[config.mk]
export PLATFORM = ihp-sg13g2
export DESIGN_NAME = nts_api_master_flat
export DESIGN_NICKNAME = d
export VERILOG_FILES = /design/src/rtl/nts_api_master_if.sv /design/src/rtl/nts_api_master.sv /design/src/flat_wrapper.sv
export SDC_FILE = /design/constraint.sdc
export NUM_CORES = 1
export LEC_CHECK = 0
export BUFFER_PORTS_ARGS = -buffer_cell sg13g2_buf_1
export CAP_MARGIN = 20
export CELL_PAD_IN_SITES_DETAIL_PLACEMENT = 2
export CELL_PAD_IN_SITES_GLOBAL_PLACEMENT = 2
export CORE_UTILIZATION = 36
export DETAILED_ROUTE_END_ITERATION = 7
export PLACE_DENSITY = 0.92
export SLEW_MARGIN = 20
export SYNTH_ARGS = -nofsm -noshare
export SYNTH_HDL_FRONTEND = slang
export SYNTH_SLANG_ARGS = --single-unit
[constraint.sdc]
create_clock -name i_clk -period 1.6 [get_ports i_clk]
set_input_delay 0.32 -clock i_clk [delete_from_list [all_inputs] [get_ports i_clk]]
set_output_delay 0.32 -clock i_clk [all_outputs]
set_load 0.05 [all_outputs]
[src/rtl/nts_api_master_if.sv]
// nts_api_master_if: command, API bus and response signals of the NTS API master.
interface nts_api_master_if;
  logic        i_cmd_valid;
  logic        o_cmd_ready;
  logic        i_cmd_we;
  logic [11:0] i_cmd_address;
  logic [31:0] i_cmd_write_data;
  logic [7:0]  i_cmd_length;
  logic        o_api_cs;
  logic        o_api_we;
  logic [11:0] o_api_address;
  logic [31:0] o_api_write_data;
  logic [31:0] i_api_read_data;
  logic        o_rsp_valid;
  logic        i_rsp_ready;
  logic [31:0] o_rsp_read_data;
  logic [11:0] o_rsp_address;
  logic        o_rsp_last;
  logic        o_busy;
  modport master (
    input  i_cmd_valid, i_cmd_we, i_cmd_address, i_cmd_write_data, i_cmd_length,
    input  i_api_read_data, i_rsp_ready,
    output o_cmd_ready, o_api_cs, o_api_we, o_api_address, o_api_write_data,
    output o_rsp_valid, o_rsp_read_data, o_rsp_address, o_rsp_last, o_busy
  );
  modport slave (
    output i_cmd_valid, i_cmd_we, i_cmd_address, i_cmd_write_data, i_cmd_length,
    output i_api_read_data, i_rsp_ready,
    input  o_cmd_ready, o_api_cs, o_api_we, o_api_address, o_api_write_data,
    input  o_rsp_valid, o_rsp_read_data, o_rsp_address, o_rsp_last, o_busy
  );
endinterface

[src/rtl/nts_api_master.sv]
// nts_api_master: sole initiator of the 12-bit NTS API bus, command stream in, read responses out.
// Define NTS_API_MASTER_BURST_EN to enable multi-word read bursts (i_cmd_length+1 words).
module nts_api_master #(
  parameter int READ_LATENCY = 1
) (
  input  logic              i_clk,
  input  logic              i_areset_n,
  nts_api_master_if.master  bus
);
  typedef enum logic [1:0] {IDLE, ISSUE, WAIT, RESP} state_e;
  localparam logic [3:0] LAT_LOAD = 4'(READ_LATENCY == 0 ? 0 : READ_LATENCY - 1);
  state_e      state_q, state_d;
  logic        we_q, we_d;
  logic [11:0] addr_q, addr_d, rsp_addr_q, rsp_addr_d;
  logic [31:0] wdata_q, wdata_d, rdata_q, rdata_d;
  logic [3:0]  lat_q, lat_d;
  logic        last;
`ifdef NTS_API_MASTER_BURST_EN
  logic [7:0]  len_q, len_d, cnt_q, cnt_d;
  assign last = cnt_q == len_q;
`else
  assign last = 1'b1;
`endif
  always_comb begin
    state_d    = state_q;
    we_d       = we_q;
    addr_d     = addr_q;
    wdata_d    = wdata_q;
    rdata_d    = rdata_q;
    rsp_addr_d = rsp_addr_q;
    lat_d      = lat_q;
`ifdef NTS_API_MASTER_BURST_EN
    len_d      = len_q;
    cnt_d      = cnt_q;
`endif
    unique case (state_q)
      IDLE: if (bus.i_cmd_valid) begin
        state_d = ISSUE;
        we_d    = bus.i_cmd_we;
        addr_d  = bus.i_cmd_address;
        wdata_d = bus.i_cmd_write_data;
`ifdef NTS_API_MASTER_BURST_EN
        len_d   = bus.i_cmd_length;
        cnt_d   = 8'd0;
`endif
      end
      ISSUE: if (we_q) state_d = IDLE;
        else if (READ_LATENCY == 0) begin
          rdata_d    = bus.i_api_read_data;
          rsp_addr_d = addr_q;
          state_d    = RESP;
        end else begin
          lat_d   = LAT_LOAD;
          state_d = WAIT;
        end
      WAIT: if (lat_q == 4'd0) begin
          rdata_d    = bus.i_api_read_data;
          rsp_addr_d = addr_q;
          state_d    = RESP;
        end else lat_d = lat_q - 4'd1;
      RESP: if (bus.i_rsp_ready) begin
        state_d = last ? IDLE : ISSUE;
        addr_d  = last ? addr_q : addr_q + 12'd1;
`ifdef NTS_API_MASTER_BURST_EN
        cnt_d   = last ? cnt_q : cnt_q + 8'd1;
`endif
      end
      default: state_d = IDLE;
    endcase
  end
  always_ff @(posedge i_clk or negedge i_areset_n) begin
    if (!i_areset_n) begin
      state_q    <= IDLE;
      we_q       <= 1'b0;
      addr_q     <= '0;
      wdata_q    <= '0;
      rdata_q    <= '0;
      rsp_addr_q <= '0;
      lat_q      <= '0;
`ifdef NTS_API_MASTER_BURST_EN
      len_q      <= '0;
      cnt_q      <= '0;
`endif
    end else begin
      state_q    <= state_d;
      we_q       <= we_d;
      addr_q     <= addr_d;
      wdata_q    <= wdata_d;
      rdata_q    <= rdata_d;
      rsp_addr_q <= rsp_addr_d;
      lat_q      <= lat_d;
`ifdef NTS_API_MASTER_BURST_EN
      len_q      <= len_d;
      cnt_q      <= cnt_d;
`endif
    end
  end
  // ready is gated by reset so every output reads 0 while reset is asserted
  assign bus.o_cmd_ready      = i_areset_n && state_q == IDLE;
  assign bus.o_api_cs         = state_q == ISSUE;
  assign bus.o_api_we         = state_q == ISSUE && we_q;
  assign bus.o_api_address    = addr_q;
  assign bus.o_api_write_data = wdata_q;
  assign bus.o_rsp_valid      = state_q == RESP;
  assign bus.o_rsp_read_data  = rdata_q;
  assign bus.o_rsp_address    = rsp_addr_q;
  assign bus.o_rsp_last       = state_q == RESP && last;
  assign bus.o_busy           = state_q != IDLE;
endmodule

[src/flat_wrapper.sv]
// flat-port wrapper written by rule: the top's interface ports become plain ports
module nts_api_master_flat 
#(
  parameter int READ_LATENCY = 1
)
  (i_clk, i_areset_n, bus_i_cmd_valid, bus_i_cmd_we, bus_i_cmd_address, bus_i_cmd_write_data, bus_i_cmd_length, bus_i_api_read_data, bus_i_rsp_ready, bus_o_cmd_ready, bus_o_api_cs, bus_o_api_we, bus_o_api_address, bus_o_api_write_data, bus_o_rsp_valid, bus_o_rsp_read_data, bus_o_rsp_address, bus_o_rsp_last, bus_o_busy);
  nts_api_master_if bus_i ();
  input  logic i_clk;
  input  logic i_areset_n;
  input wire logic [$bits(bus_i.i_cmd_valid)-1:0] bus_i_cmd_valid;
  input wire logic [$bits(bus_i.i_cmd_we)-1:0] bus_i_cmd_we;
  input wire logic [$bits(bus_i.i_cmd_address)-1:0] bus_i_cmd_address;
  input wire logic [$bits(bus_i.i_cmd_write_data)-1:0] bus_i_cmd_write_data;
  input wire logic [$bits(bus_i.i_cmd_length)-1:0] bus_i_cmd_length;
  input wire logic [$bits(bus_i.i_api_read_data)-1:0] bus_i_api_read_data;
  input wire logic [$bits(bus_i.i_rsp_ready)-1:0] bus_i_rsp_ready;
  output wire logic [$bits(bus_i.o_cmd_ready)-1:0] bus_o_cmd_ready;
  output wire logic [$bits(bus_i.o_api_cs)-1:0] bus_o_api_cs;
  output wire logic [$bits(bus_i.o_api_we)-1:0] bus_o_api_we;
  output wire logic [$bits(bus_i.o_api_address)-1:0] bus_o_api_address;
  output wire logic [$bits(bus_i.o_api_write_data)-1:0] bus_o_api_write_data;
  output wire logic [$bits(bus_i.o_rsp_valid)-1:0] bus_o_rsp_valid;
  output wire logic [$bits(bus_i.o_rsp_read_data)-1:0] bus_o_rsp_read_data;
  output wire logic [$bits(bus_i.o_rsp_address)-1:0] bus_o_rsp_address;
  output wire logic [$bits(bus_i.o_rsp_last)-1:0] bus_o_rsp_last;
  output wire logic [$bits(bus_i.o_busy)-1:0] bus_o_busy;
  assign bus_i.i_cmd_valid = bus_i_cmd_valid;
  assign bus_i.i_cmd_we = bus_i_cmd_we;
  assign bus_i.i_cmd_address = bus_i_cmd_address;
  assign bus_i.i_cmd_write_data = bus_i_cmd_write_data;
  assign bus_i.i_cmd_length = bus_i_cmd_length;
  assign bus_i.i_api_read_data = bus_i_api_read_data;
  assign bus_i.i_rsp_ready = bus_i_rsp_ready;
  assign bus_o_cmd_ready = bus_i.o_cmd_ready;
  assign bus_o_api_cs = bus_i.o_api_cs;
  assign bus_o_api_we = bus_i.o_api_we;
  assign bus_o_api_address = bus_i.o_api_address;
  assign bus_o_api_write_data = bus_i.o_api_write_data;
  assign bus_o_rsp_valid = bus_i.o_rsp_valid;
  assign bus_o_rsp_read_data = bus_i.o_rsp_read_data;
  assign bus_o_rsp_address = bus_i.o_rsp_address;
  assign bus_o_rsp_last = bus_i.o_rsp_last;
  assign bus_o_busy = bus_i.o_busy;
  nts_api_master #(.READ_LATENCY(READ_LATENCY)) u_core (.i_clk(i_clk), .i_areset_n(i_areset_n), .bus(bus_i));
endmodule
After elaboration in Yosys (flattened, before gate mapping)
Index checks and enable logic that the tools add are counted.
Storage, ports and cells
  register bits: 95
  input bits: 89
  output and inout bits: 94
Cells by class
  $add $sub $neg: 1
  equal/unequal tests: 8
  multiplexer cells: 8
  reductions and logical operators: 10
Operators by type and width (count)
  $mux 2: 4
  $mux 4: 2
  $ne 2x2->1 const B: 4
  $pmux 2 s4: 1
  $pmux 4 s2: 1
  $reduce_and 3->1: 2
  $eq 2x2->1 const B: 2
  $logic_not 4->1: 1
  $reduce_and 2->1: 2
  $reduce_bool 2->1: 2
  $sub 4x1->4 const B: 1
  $eq 2x1->1 const B: 1
  $logic_and 1x1->1: 2
  $logic_not 2->1: 1
  $ne 2x1->1 const B: 1

Longest topological paths before layout
Gate-level depths: netlist of run 1.
  depth in word-level cells: 3
  mapped depth: 6
  depth with buffers taken out: 4

Least setup slack after synthesis of run 1
Ideal clock, no wire load.
  kind: flip-flop to output port
  from: reg u_core.state_q[0]
  to: out bus_o_api_we
  data arrival time: 1.066 ns
  required time: 1.280 ns
  path slack: 0.214 ns
  cell stages (with the launch flop): 4
  path buffers: 1
  cell sequence: dfrbpq_1 buf_1 nor2b_1 and2_1
On the way
  word-level cells in the longest chain between the ends: 2
Ends and longest elaborated chain
  start: declaration: RTL line nts_api_master.sv:12  | state_e state_q, state_d;
  start signal: assignment: RTL line nts_api_master.sv:85  | state_q <= state_d;
  $eq 2x1->1
  net bus_o_api_cs: RTL line flat_wrapper.sv:18  | output wire logic [$bits(bus_i.o_api_cs)-1:0] bus_o_api_cs;
  $logic_and 1x1->1: RTL line nts_api_master.sv:101  | assign bus.o_api_we = state_q == ISSUE && we_q;
  end: declaration: RTL line flat_wrapper.sv:19  | output wire logic [$bits(bus_i.o_api_we)-1:0] bus_o_api_we;
The timed path passes the listed nets, and every way through them passes these cells.

Final worst setup path of run 1
  from: reg u_core.state_q[1]
  to: out bus_o_api_we
On the way
  word-level cells in the longest chain between the ends: 2
Ends and longest elaborated chain (RTL line)
  $eq 2x1->1: nts_api_master.sv:101
  $logic_and 1x1->1: nts_api_master.sv:101
Every way passes these cells.

==> metrics.txt, run 1 <==
status=finished, violations left; failing checks=max-fanout violations; Gate power share=36.5%; WL final=15.9 mm; Multi-input gate area=1950 µm²; net count reported at finish=548; initial antenna violation count=0; Root Buffer=buf_8; Max Cap Violations=0; worst slack, placed=0.126 ns; die width=174 µm; Metal3 wire len=6.68 mm; Seq/Total Area, Yosys=66.8%; Pint=7.74 mW; post-DP HPWL=13.4 mm; final setup skew=0.00956 ns; P_leak=671 nW; sequential power share=44.8%; row cnt=36; synthesized area=6970 µm²; Taps Inserted=0; Tot Pwr=11.7 mW; Post-CTS Setup Bufs=0; pins over their slew limit=0; critical path required time=1.28 ns; Syn Nets=321; DRT Metal2 WL=9.15 mm; Switching Power=3.94 mW; VDD IR-drop max=14.7 mV; PwrDens=1290 nW/µm²; # DRC=0; GRT Overall Usage=7.28%; WS Path Type=flop to primary output; clk buf depth=2; Fillers=1135; critical path arrival=1.07 ns; routed len/inst=34.6 µm; synthesized flop and latch total=95; Final ANT Viol Nets=0; Yosys top cell area share=66.8%; via count of the first global-routing pass=2944; H-tree Lvls=4; post-synth cell types=24; area leader, netlist=dfrbpq_1; chip height=174 µm; Syn Inst Count=232; Starting DRT DRC Count=84; worst skew pair latency=0.30 ns; clock power share=18.7%; fin area=9020 µm²; max-fanout violation count=1; worst-path fanout max=7; area of placed instances=8270 µm²; Core ar.=18900 µm²; headroom to the max-slew limit=90.0%; CTS Sinks=95; setup_tns=0 ns; gr ovfl total=0; hold buffers post-CTS=0; fin util=47.8%; top cells by area, synth=dfrbpq_1 (67%), mux2_1 (22%), buf_16 (2.6%); Hold Crit Class=input pin to flop; fin crit period=1.39 ns; CTS tree=built; total vias in the final route=2514; P&R area growth vs syn=29.4%; Vias/cell=5.49; TritonRoute pass-1 iters=4; largest net degree at the start of global routing=17; Starting Density=36.9%; CTS Buf Count=17; Metal4 WL=36 µm; register area=4650 µm²; yosys warns=1; startpoint type of the worst setup path=flop; pin slew with the least headroom to its limit=0.250 ns; Net Sw Frac=33.7%; post-cts repair resize count=0; clock-pin slew on the worst setup and hold paths=0.03 ns; Critical Path Sink Type=primary output; RSZ-0062 raised after global routing=no; Port Buf Inserts=174; Max Clock Freq=718 MHz; # setup viols final=0; I/O pin total=183; Tcrit/Tclk final=87.0%; first-pass GRT wire length=24.1 mm; GPL Wtd Cong=0.572; fraction of layout cells with a size suffix above 1=8.08%; final setup margin=0.207 ns; Fin. Hold Viols=0; syn avg cell area=30.0 µm²; die area=30300 µm²; Antenna diodes=0
==> worst max-delay path, cell delays in order (launching register included) <==
cell and delay [ns]:
dfrbpq_1 0.23, buf_1 0.12, nor2b_1 0.12, and2_1 0.12
buf_1 0.20
==> through the flow <==
| step | hold slack, ns | cells |
|---|---|---|
| 4_1_cts | 0.195 | 458 |
| 3_5_place_dp | 0.310 | 440 |
| 3_3_place_gp | 0.305 | 438 |
| 6_report | 0.210 | 458 |
| 5_1_grt | 0.173 | 458 |
| 2_1_floorplan | 0.285 | 232 |
==> placed cells by master, fill, tap and decap left out <==
cell | netlist | routed
a21o_1 | 3 | 3
a22oi_1 | 2 | 2
and2_1 | 4 | 4
buf_1 | 2 | 210
buf_16 | 4 | 16
buf_2 | 0 | 8
buf_4 | 1 | 2
buf_8 | 6 | 2
dfrbpq_1 | 95 | 95
inv_1 | 2 | 3
mux2_1 | 84 | 84
mux2_2 | 5 | 5
nand2_1 | 3 | 3
nand2_2 | 1 | 1
nand2b_1 | 3 | 3
nand3_1 | 3 | 3
nand3b_1 | 1 | 1
nor2_1 | 3 | 3
nor2_2 | 1 | 1
nor2b_1 | 2 | 2
nor2b_2 | 1 | 1
nor3_1 | 2 | 2
nor4_1 | 1 | 1
nor4_2 | 1 | 1
o21ai_1 | 2 | 2
==> power groups by stage <==
stage | combinational [mW] | clock [mW] | sequential [mW]
final | 4.26 | 2.18 | 5.24
after detailed placement | 4.31 | 0 | 5.29
after global routing | 4.51 | 2.32 | 5.35
after floorplan | 1.72 | 0 | 6.98
after global placement | 4.24 | 0 | 5.22
after CTS | 4.34 | 2.22 | 5.26
==> cell usage after synthesis <==
cell      count
a21o_1        3
a22oi_1       2
and2_1        4
buf_1         2
buf_16        4
buf_4         1
buf_8         6
dfrbpq_1     95
inv_1         2
mux2_1       84
mux2_2        5
nand2_1       3
nand2_2       1
nand2b_1      3
nand3_1       3
nand3b_1      1
nor2_1        3
nor2_2        1
nor2b_1       2
nor2b_2       1
nor3_1        2
nor4_1        1
nor4_2        1
o21ai_1       2
==> flip-flops by register name, summed over array words and instances, names as in the netlist <==
name and cells:
u_core.bus.o_api_write_data 32, u_core.bus.o_rsp_read_data 32, u_core.bus.o_api_address 12, u_core.bus.o_rsp_address 12, u_core.lat_q 4, u_core.state_q 2, u_core.we_q 1
==> path summary, 6_finish.rpt <==
kind / slack [ns] / depth (start not counted) / from / end
worst max-delay path: 0.21 / 4 / u_core.state_q[1]$_DFFE_PN0P_ / bus_o_api_we
worst min-delay path: 0.21 / 2 / bus_i_cmd_write_data[18] / u_core.bus.o_api_write_data[18]$_DFFE_PN0P_
worst max register to register: 0.43 / 4 / u_core.lat_q[0]$_DFFE_PN0P_ / u_core.bus.o_rsp_read_data[4]$_DFFE_PN0P_
worst min register to register: 0.31 / 1 / u_core.bus.o_api_write_data[21]$_DFFE_PN0P_ / u_core.bus.o_api_write_data[21]$_DFFE_PN0P_
max in group asynchronous: 0.48 / 6 / i_areset_n / u_core.bus.o_api_write_data[29]$_DFFE_PN0P_
min in group asynchronous: 0.37 / 1 / i_areset_n / u_core.bus.o_api_write_data[11]$_DFFE_PN0P_
==> cell families after synthesis <==
kind of cell	share of synthesized area [%]
AOI/OAI and AO/OA	1.12
buffers and inverters	5.21
DFF	66.8
muxes	23.3
and+or+nand+nor	3.59
==> routing by layer <==
metal | global-route usage, % | up-vias | share of wire [%]
Metal2 | 19.4 | 1161 | 58
Metal4 | 0 | 0 | 0.23
Metal1 | - | 1347 | -
Metal3 | 10.7 | 6 | 42
Metal5 | 0 | - | 0
==> area by class of cell <==
class,instances,area share (%)
clock buffers,17,8.31
clock inverters,1,0.0603
inverters,2,0.121
multi-input cells,122,21.6
flip-flops and latches,95,51.6
repair buffers,221,18.3
No activity file was read; power rests on OpenSTA's default activity.
==> run 2, diff against run 1 <==
--- a/config.mk
+++ b/config.mk
@@ -5,11 +5,12 @@
 export SDC_FILE = /design/constraint.sdc
 export NUM_CORES = 1
 export LEC_CHECK = 0
+export ABC_AREA = 1
 export BUFFER_PORTS_ARGS = -buffer_cell sg13g2_buf_1
 export CAP_MARGIN = 20
 export CELL_PAD_IN_SITES_DETAIL_PLACEMENT = 2
 export CELL_PAD_IN_SITES_GLOBAL_PLACEMENT = 2
-export CORE_UTILIZATION = 36
+export CORE_UTILIZATION = 33
 export DETAILED_ROUTE_END_ITERATION = 7
 export PLACE_DENSITY = 0.92
 export SLEW_MARGIN = 20
==> constraint.sdc (replaced) <==
create_clock -name i_clk -period 1.8 [get_ports i_clk]
set_input_delay 0.36 -clock i_clk [delete_from_list [all_inputs] [get_ports i_clk]]
set_output_delay 0.36 -clock i_clk [all_outputs]
set_load 0.05 [all_outputs]
==> metrics.txt, run 2 <==
Fin. Hold Viols=0; Seq/Total Area, Yosys=66.9%; H-tree Lvls=4; Root Buffer=buf_8; FF-to-FF Start=u_core.state_q[1]$_DFFE_PN0P_; Multi-input gate area=1820 µm²; Max Clock Freq=756 MHz; failing checks=max-fanout violations; WL final=17.2 mm; P&R area growth vs syn=31.0%; Syn Inst Count=346; fraction of layout cells with a size suffix above 1=4.61%; Post-CTS Setup Bufs=0; Metal4 WL=5 µm; first-pass GRT wire length=26.5 mm; Metal3 wire len=7.35 mm; VDD IR-drop max=18.1 mV; critical path arrival=0.96 ns; fin crit period=1.32 ns; CTS tree=built; GRT Overall Usage=7.31%; via count of the first global-routing pass=3504; area of placed instances=8360 µm²; Starting DRT DRC Count=108; post-DP HPWL=14.5 mm; RSZ-0062 raised after global routing=no; chip height=180 µm; I/O pin total=183; post-cts repair resize count=0; fin area=9110 µm²; # setup viols final=0; gr ovfl total=0; Syn Nets=435; synthesized flop and latch total=95; most common cell after layout, fill and taps aside=buf_1; Vias/cell=5.34; Post-Layout Cell Count=564; syn avg cell area=20.1 µm²; post-synth cell types=19; CP endpoint=bus_o_cmd_ready; initial antenna violation count=0; Hold Crit Class=input pin to flop; Final ANT Viol Nets=0; startpoint type of the worst setup path=flop; Max Cap Violations=0; Port Buf Inserts=174; net count reported at finish=654; setup_tns=0 ns; Reg2Reg Setup Slack=0.52 ns; clk buf depth=2; yosys warns=1; status=finished, violations left; final setup skew=0.00216 ns; Tcrit/Tclk final=73.5%; Core ar.=20800 µm²; total vias in the final route=3009; clock-pin slew on the worst setup and hold paths=0.03 ns; Placed Instances=546; crit path from=u_core.state_q[0]$_DFFE_PN0P_; hold buffers post-CTS=0; critical path required time=1.44 ns; CTS Sinks=95; Tot Pwr=10.1 mW; FF-to-FF path depth=8; worst-path fanout max=4; headroom to the max-slew limit=89.8%; WS Path Type=flop to primary output; routed len/inst=30.5 µm; Critical Path Sink Type=primary output; most frequent cells in the layout=buf_1 (211), dfrbpq_1 (95), nand2_1 (57); Fillers=1347; max-fanout violation count=1; PwrDens=1110 nW/µm²; GPL Wtd Cong=0.578; TritonRoute pass-1 iters=3; CTS Buf Count=17; area leader, netlist=dfrbpq_1; # DRC=0; Yosys top cell area share=66.9%; Post-synth top cells=dfrbpq_1 (95), nand2_1 (57), inv_1 (52); FF-to-FF End=u_core.bus.o_rsp_read_data[8]$_DFFE_PN0P_; Taps Inserted=0; pin slew with the least headroom to its limit=0.256 ns; register area=4650 µm²; top cells by area, synth=dfrbpq_1 (67%), mux2_1 (8.3%), nand2_1 (5.9%); synthesized area=6960 µm²; worst skew pair latency=0.29 ns; largest net degree at the start of global routing=17; P_leak=770 nW; pins over their slew limit=0; die width=180 µm; count leader, synth=dfrbpq_1; Starting Density=33.5%; die area=32500 µm²; Primary FF master, synth=dfrbpq_1; Antenna diodes=0; row cnt=38; DRT Metal2 WL=9.83 mm
-- run 2: changes by cell type in the layout (fill, tap and decap cells not counted), moves of 4 or more --
cell,delta
a21oi_1,+14
and2_1,-4
inv_1,+50
mux2_1,-52
mux2_2,-5
nand2_1,+54
nand3_1,+5
nor2_1,+14
o21ai_1,+43
-- run 2: metal layers --
metal | share of wire, % | track usage, %
Metal3 | 43 | 11.2
Metal2 | 57 | 18.9
Metal5 | 0 | 0
Metal4 | 0.029 | 0
-- run 2: cells by family (layout without fill, tap and decap cells) --
| family | count (synthesis) | in the layout | synth area share (%) |
|---|---|---|---|
| buf+inv | 69 | 287 | 6.96 |
| mux | 32 | 32 | 8.34 |
| flops | 95 | 95 | 66.9 |
| xor+xnor | 1 | 1 | 0.209 |
| compound gates | 59 | 59 | 7.69 |
| simple gates | 90 | 90 | 9.91 |
-- run 2: area by class of cell --
class	instances	share of cell area [%]
sequential	95	51.1
multi-input combinational	182	20.0
timing repair buffer	217	17.6
clock buffer	17	8.22
inverter	52	3.11
clock inverter	1	0.0597
-- run 2: power by group --
group,switching (mW),internal (mW)
Clock,0.610,1.33
Combinational,2.68,0.904
Sequential,0.345,4.27
-- run 2: worst min-delay path by stage --
stage	cells after the start	from	to	slack [ns]
floorplan	2	u_core.lat_q[3]$_DFFE_PN0P_	u_core.lat_q[3]$_DFFE_PN0P_	0.28
global placement	2	u_core.bus.o_rsp_read_data[4]$_DFFE_PN0P_	u_core.bus.o_rsp_read_data[4]$_DFFE_PN0P_	0.28
detailed placement	2	u_core.bus.o_rsp_read_data[23]$_DFFE_PN0P_	u_core.bus.o_rsp_read_data[23]$_DFFE_PN0P_	0.28
CTS	3	bus_i_api_read_data[5]	u_core.bus.o_rsp_read_data[5]$_DFFE_PN0P_	0.22
global route	3	bus_i_api_read_data[2]	u_core.bus.o_rsp_read_data[2]$_DFFE_PN0P_	0.22
finish	3	bus_i_api_read_data[5]	u_core.bus.o_rsp_read_data[5]$_DFFE_PN0P_	0.24
-- run 2: critical path, cell delays in order, from the launching register on --
cell      delay (ns)
dfrbpq_1        0.21
nor2_1          0.16
inv_1           0.09
nor2b_1         0.10
buf_8           0.12
-- run 2: through the flow --
step / utilization, % / setup WS, ns / hold WS [ns]
floorplan: - / 0.554 / 0.281
global placement: 40.3 / 0.537 / 0.277
detailed placement: 40.3 / 0.485 / 0.281
CTS: 43.9 / 0.461 / 0.223
global route: 43.9 / 0.375 / 0.224
finish: 43.9 / 0.477 / 0.240
==> run 3, diff against run 2 <==
--- a/config.mk
+++ b/config.mk
@@ -10,9 +10,9 @@
 export CAP_MARGIN = 20
 export CELL_PAD_IN_SITES_DETAIL_PLACEMENT = 2
 export CELL_PAD_IN_SITES_GLOBAL_PLACEMENT = 2
-export CORE_UTILIZATION = 33
+export CORE_UTILIZATION = 28
 export DETAILED_ROUTE_END_ITERATION = 7
-export PLACE_DENSITY = 0.92
+export PLACE_DENSITY = 0.83
 export SLEW_MARGIN = 20
 export SYNTH_ARGS = -nofsm -noshare
 export SYNTH_HDL_FRONTEND = slang
==> constraint.sdc (replaced) <==
create_clock -name i_clk -period 1.1 [get_ports i_clk]
set_input_delay 0.22 -clock i_clk [delete_from_list [all_inputs] [get_ports i_clk]]
set_output_delay 0.22 -clock i_clk [all_outputs]
set_load 0.05 [all_outputs]
==> metrics.txt, run 3 (synthesized netlist as in run 2, its figures left out) <==
status=finished, violations left; failing checks=max-fanout violations; final setup skew=0.00250 ns; largest net degree at the start of global routing=17; Antenna diodes=0; net count reported at finish=668; DRT Metal2 WL=9.96 mm; chip height=193 µm; WL final=18.0 mm; row cnt=41; first-pass GRT wire length=26.8 mm; Hold Slack=0.0997 ns; PwrDens=1790 nW/µm²; fraction of layout cells with a size suffix above 1=11.2%; Tot Pwr=17.1 mW; hold path depth=3; Root Buffer=buf_8; CTS tree=built; fin crit period=1.04 ns; initial antenna violation count=0; RSZ-0062 raised after global routing=yes; Fin. Hold Viols=0; clock-pin slew on the worst setup and hold paths=0.03 ns; area of placed instances=8590 µm²; gr ovfl total=0; routed len/inst=31.1 µm; critical path required time=0.88 ns; Metal4 WL=0 µm; # DRC=0; Max Clock Freq=961 MHz; FF-to-FF Start=u_core.state_q[1]$_DFFE_PN0P_; FF-to-FF path depth=7; fin area=9540 µm²; most common cell after layout, fill and taps aside=buf_1; Post-Layout Cell Count=578; clk buf depth=2; FF-to-FF End=u_core.bus.o_rsp_read_data[6]$_DFFE_PN0P_; startpoint type of the worst setup path=flop; pins over their slew limit=0; Taps Inserted=0; via count of the first global-routing pass=3609; CTS Buf Count=17; # setup viols final=0; I/O pin total=183; Critical Path Sink Type=primary output; die width=193 µm; Vias/cell=5.34; Core ar.=24300 µm²; Metal3 wire len=8.03 mm; Tcrit/Tclk final=94.6%; VDD IR-drop max=23.6 mV; worst hold path startpoint=bus_i_api_read_data[4]; worst-path fanout max=4; WHS Endpoint=u_core.bus.o_rsp_read_data[4]$_DFFE_PN0P_; die area=37100 µm²; post-DP HPWL=14.9 mm; TritonRoute pass-1 iters=4; headroom to the max-slew limit=89.5%; Placed Instances=557; CTS Sinks=95; Starting Density=28.6%; max-fanout violation count=1; Hold Crit Class=input pin to flop; most frequent cells in the layout=buf_1 (196), dfrbpq_1 (91), nand2_1 (57); pin slew with the least headroom to its limit=0.263 ns; Starting DRT DRC Count=99; Max Cap Violations=0; GPL Wtd Cong=0.568; WS Path Type=flop to primary output; GRT Overall Usage=6.52%; Reg2Reg Setup Slack=0.09 ns; critical path arrival=0.82 ns; H-tree Lvls=4; P_leak=975 nW; Final ANT Viol Nets=0; crit path from=u_core.state_q[1]$_DFFE_PN0P_; worst skew pair latency=0.29 ns; total vias in the final route=3089; P&R area growth vs syn=37.2%; Port Buf Inserts=174
[run 3: changes by cell type in the layout (fill, tap and decap cells not counted), moves of 2 or more]
| cell | delta |
|---|---|
| buf_8 | +13 |
| dfrbpq_1 | -4 |
| buf_2 | +5 |
| buf_4 | +11 |
| nor2_1 | -2 |
| inv_2 | +2 |
| nor2_2 | +2 |
| buf_1 | -15 |
| dfrbpq_2 | +4 |
| inv_1 | -2 |
[run 3: layer usage]
metal	track usage, %	vias to the layer above
Metal1	-	1647
Metal2	16.4	1440
Metal3	10.3	2
Metal4	0	0
Metal5	0	-
[run 3: area by class of cell]
type | instances | area [µm²]
fillers | 1617 | 14800
flip-flops and latches | 95 | 4660
repair buffers | 231 | 2000
multi-input cells | 182 | 1840
clock buffers | 17 | 749
inverters | 52 | 287
clock inverters | 1 | 5.44
[run 3: per-stage QoR]
stage               setup slack (ns)  setup TNS [ns]  utilization (%)
CTS                          -0.0420          -0.106             38.5
finish                        0.0594               0             39.2
floorplan                      0.114               0                -
global placement              0.0474               0             35.3
global route                 -0.0446          -0.446             39.2
detailed placement           -0.0237         -0.0570             35.3
[run 3: power breakdown]
part / switching [mW] / total [mW] / internal, mW
clock network: 1.02 / 3.20 / 2.18
logic: 4.45 / 6.31 / 1.85
registers: 0.590 / 7.59 / 7.00
[run 3: how the worst max path moves through the flow]
stage,cells after the start,end,slack (ns)
6_report,3,bus_o_api_we,0.06
5_1_grt,7,u_core.bus.o_rsp_read_data[6]$_DFFE_PN0P_,-0.04
4_1_cts,4,bus_o_cmd_ready,-0.04
3_5_place_dp,7,u_core.bus.o_rsp_read_data[6]$_DFFE_PN0P_,-0.02
3_3_place_gp,7,u_core.bus.o_rsp_read_data[6]$_DFFE_PN0P_,0.05
2_1_floorplan,2,bus_o_api_we,0.11
[run 3: worst max-delay path, stage by stage, from the launching register on]
cell and delay, ns:
dfrbpq_2 0.20, buf_1 0.09, nor3_2 0.12, buf_8 0.12
[run 3: repair_timing]
action                                  CTS  global route
gates resized for setup                   8            29
hold buffers                              0             0
cloned                                    0             0
endpoints found under the setup margin   15            73
pin swaps                                 1             9
setup buffers                             0             3
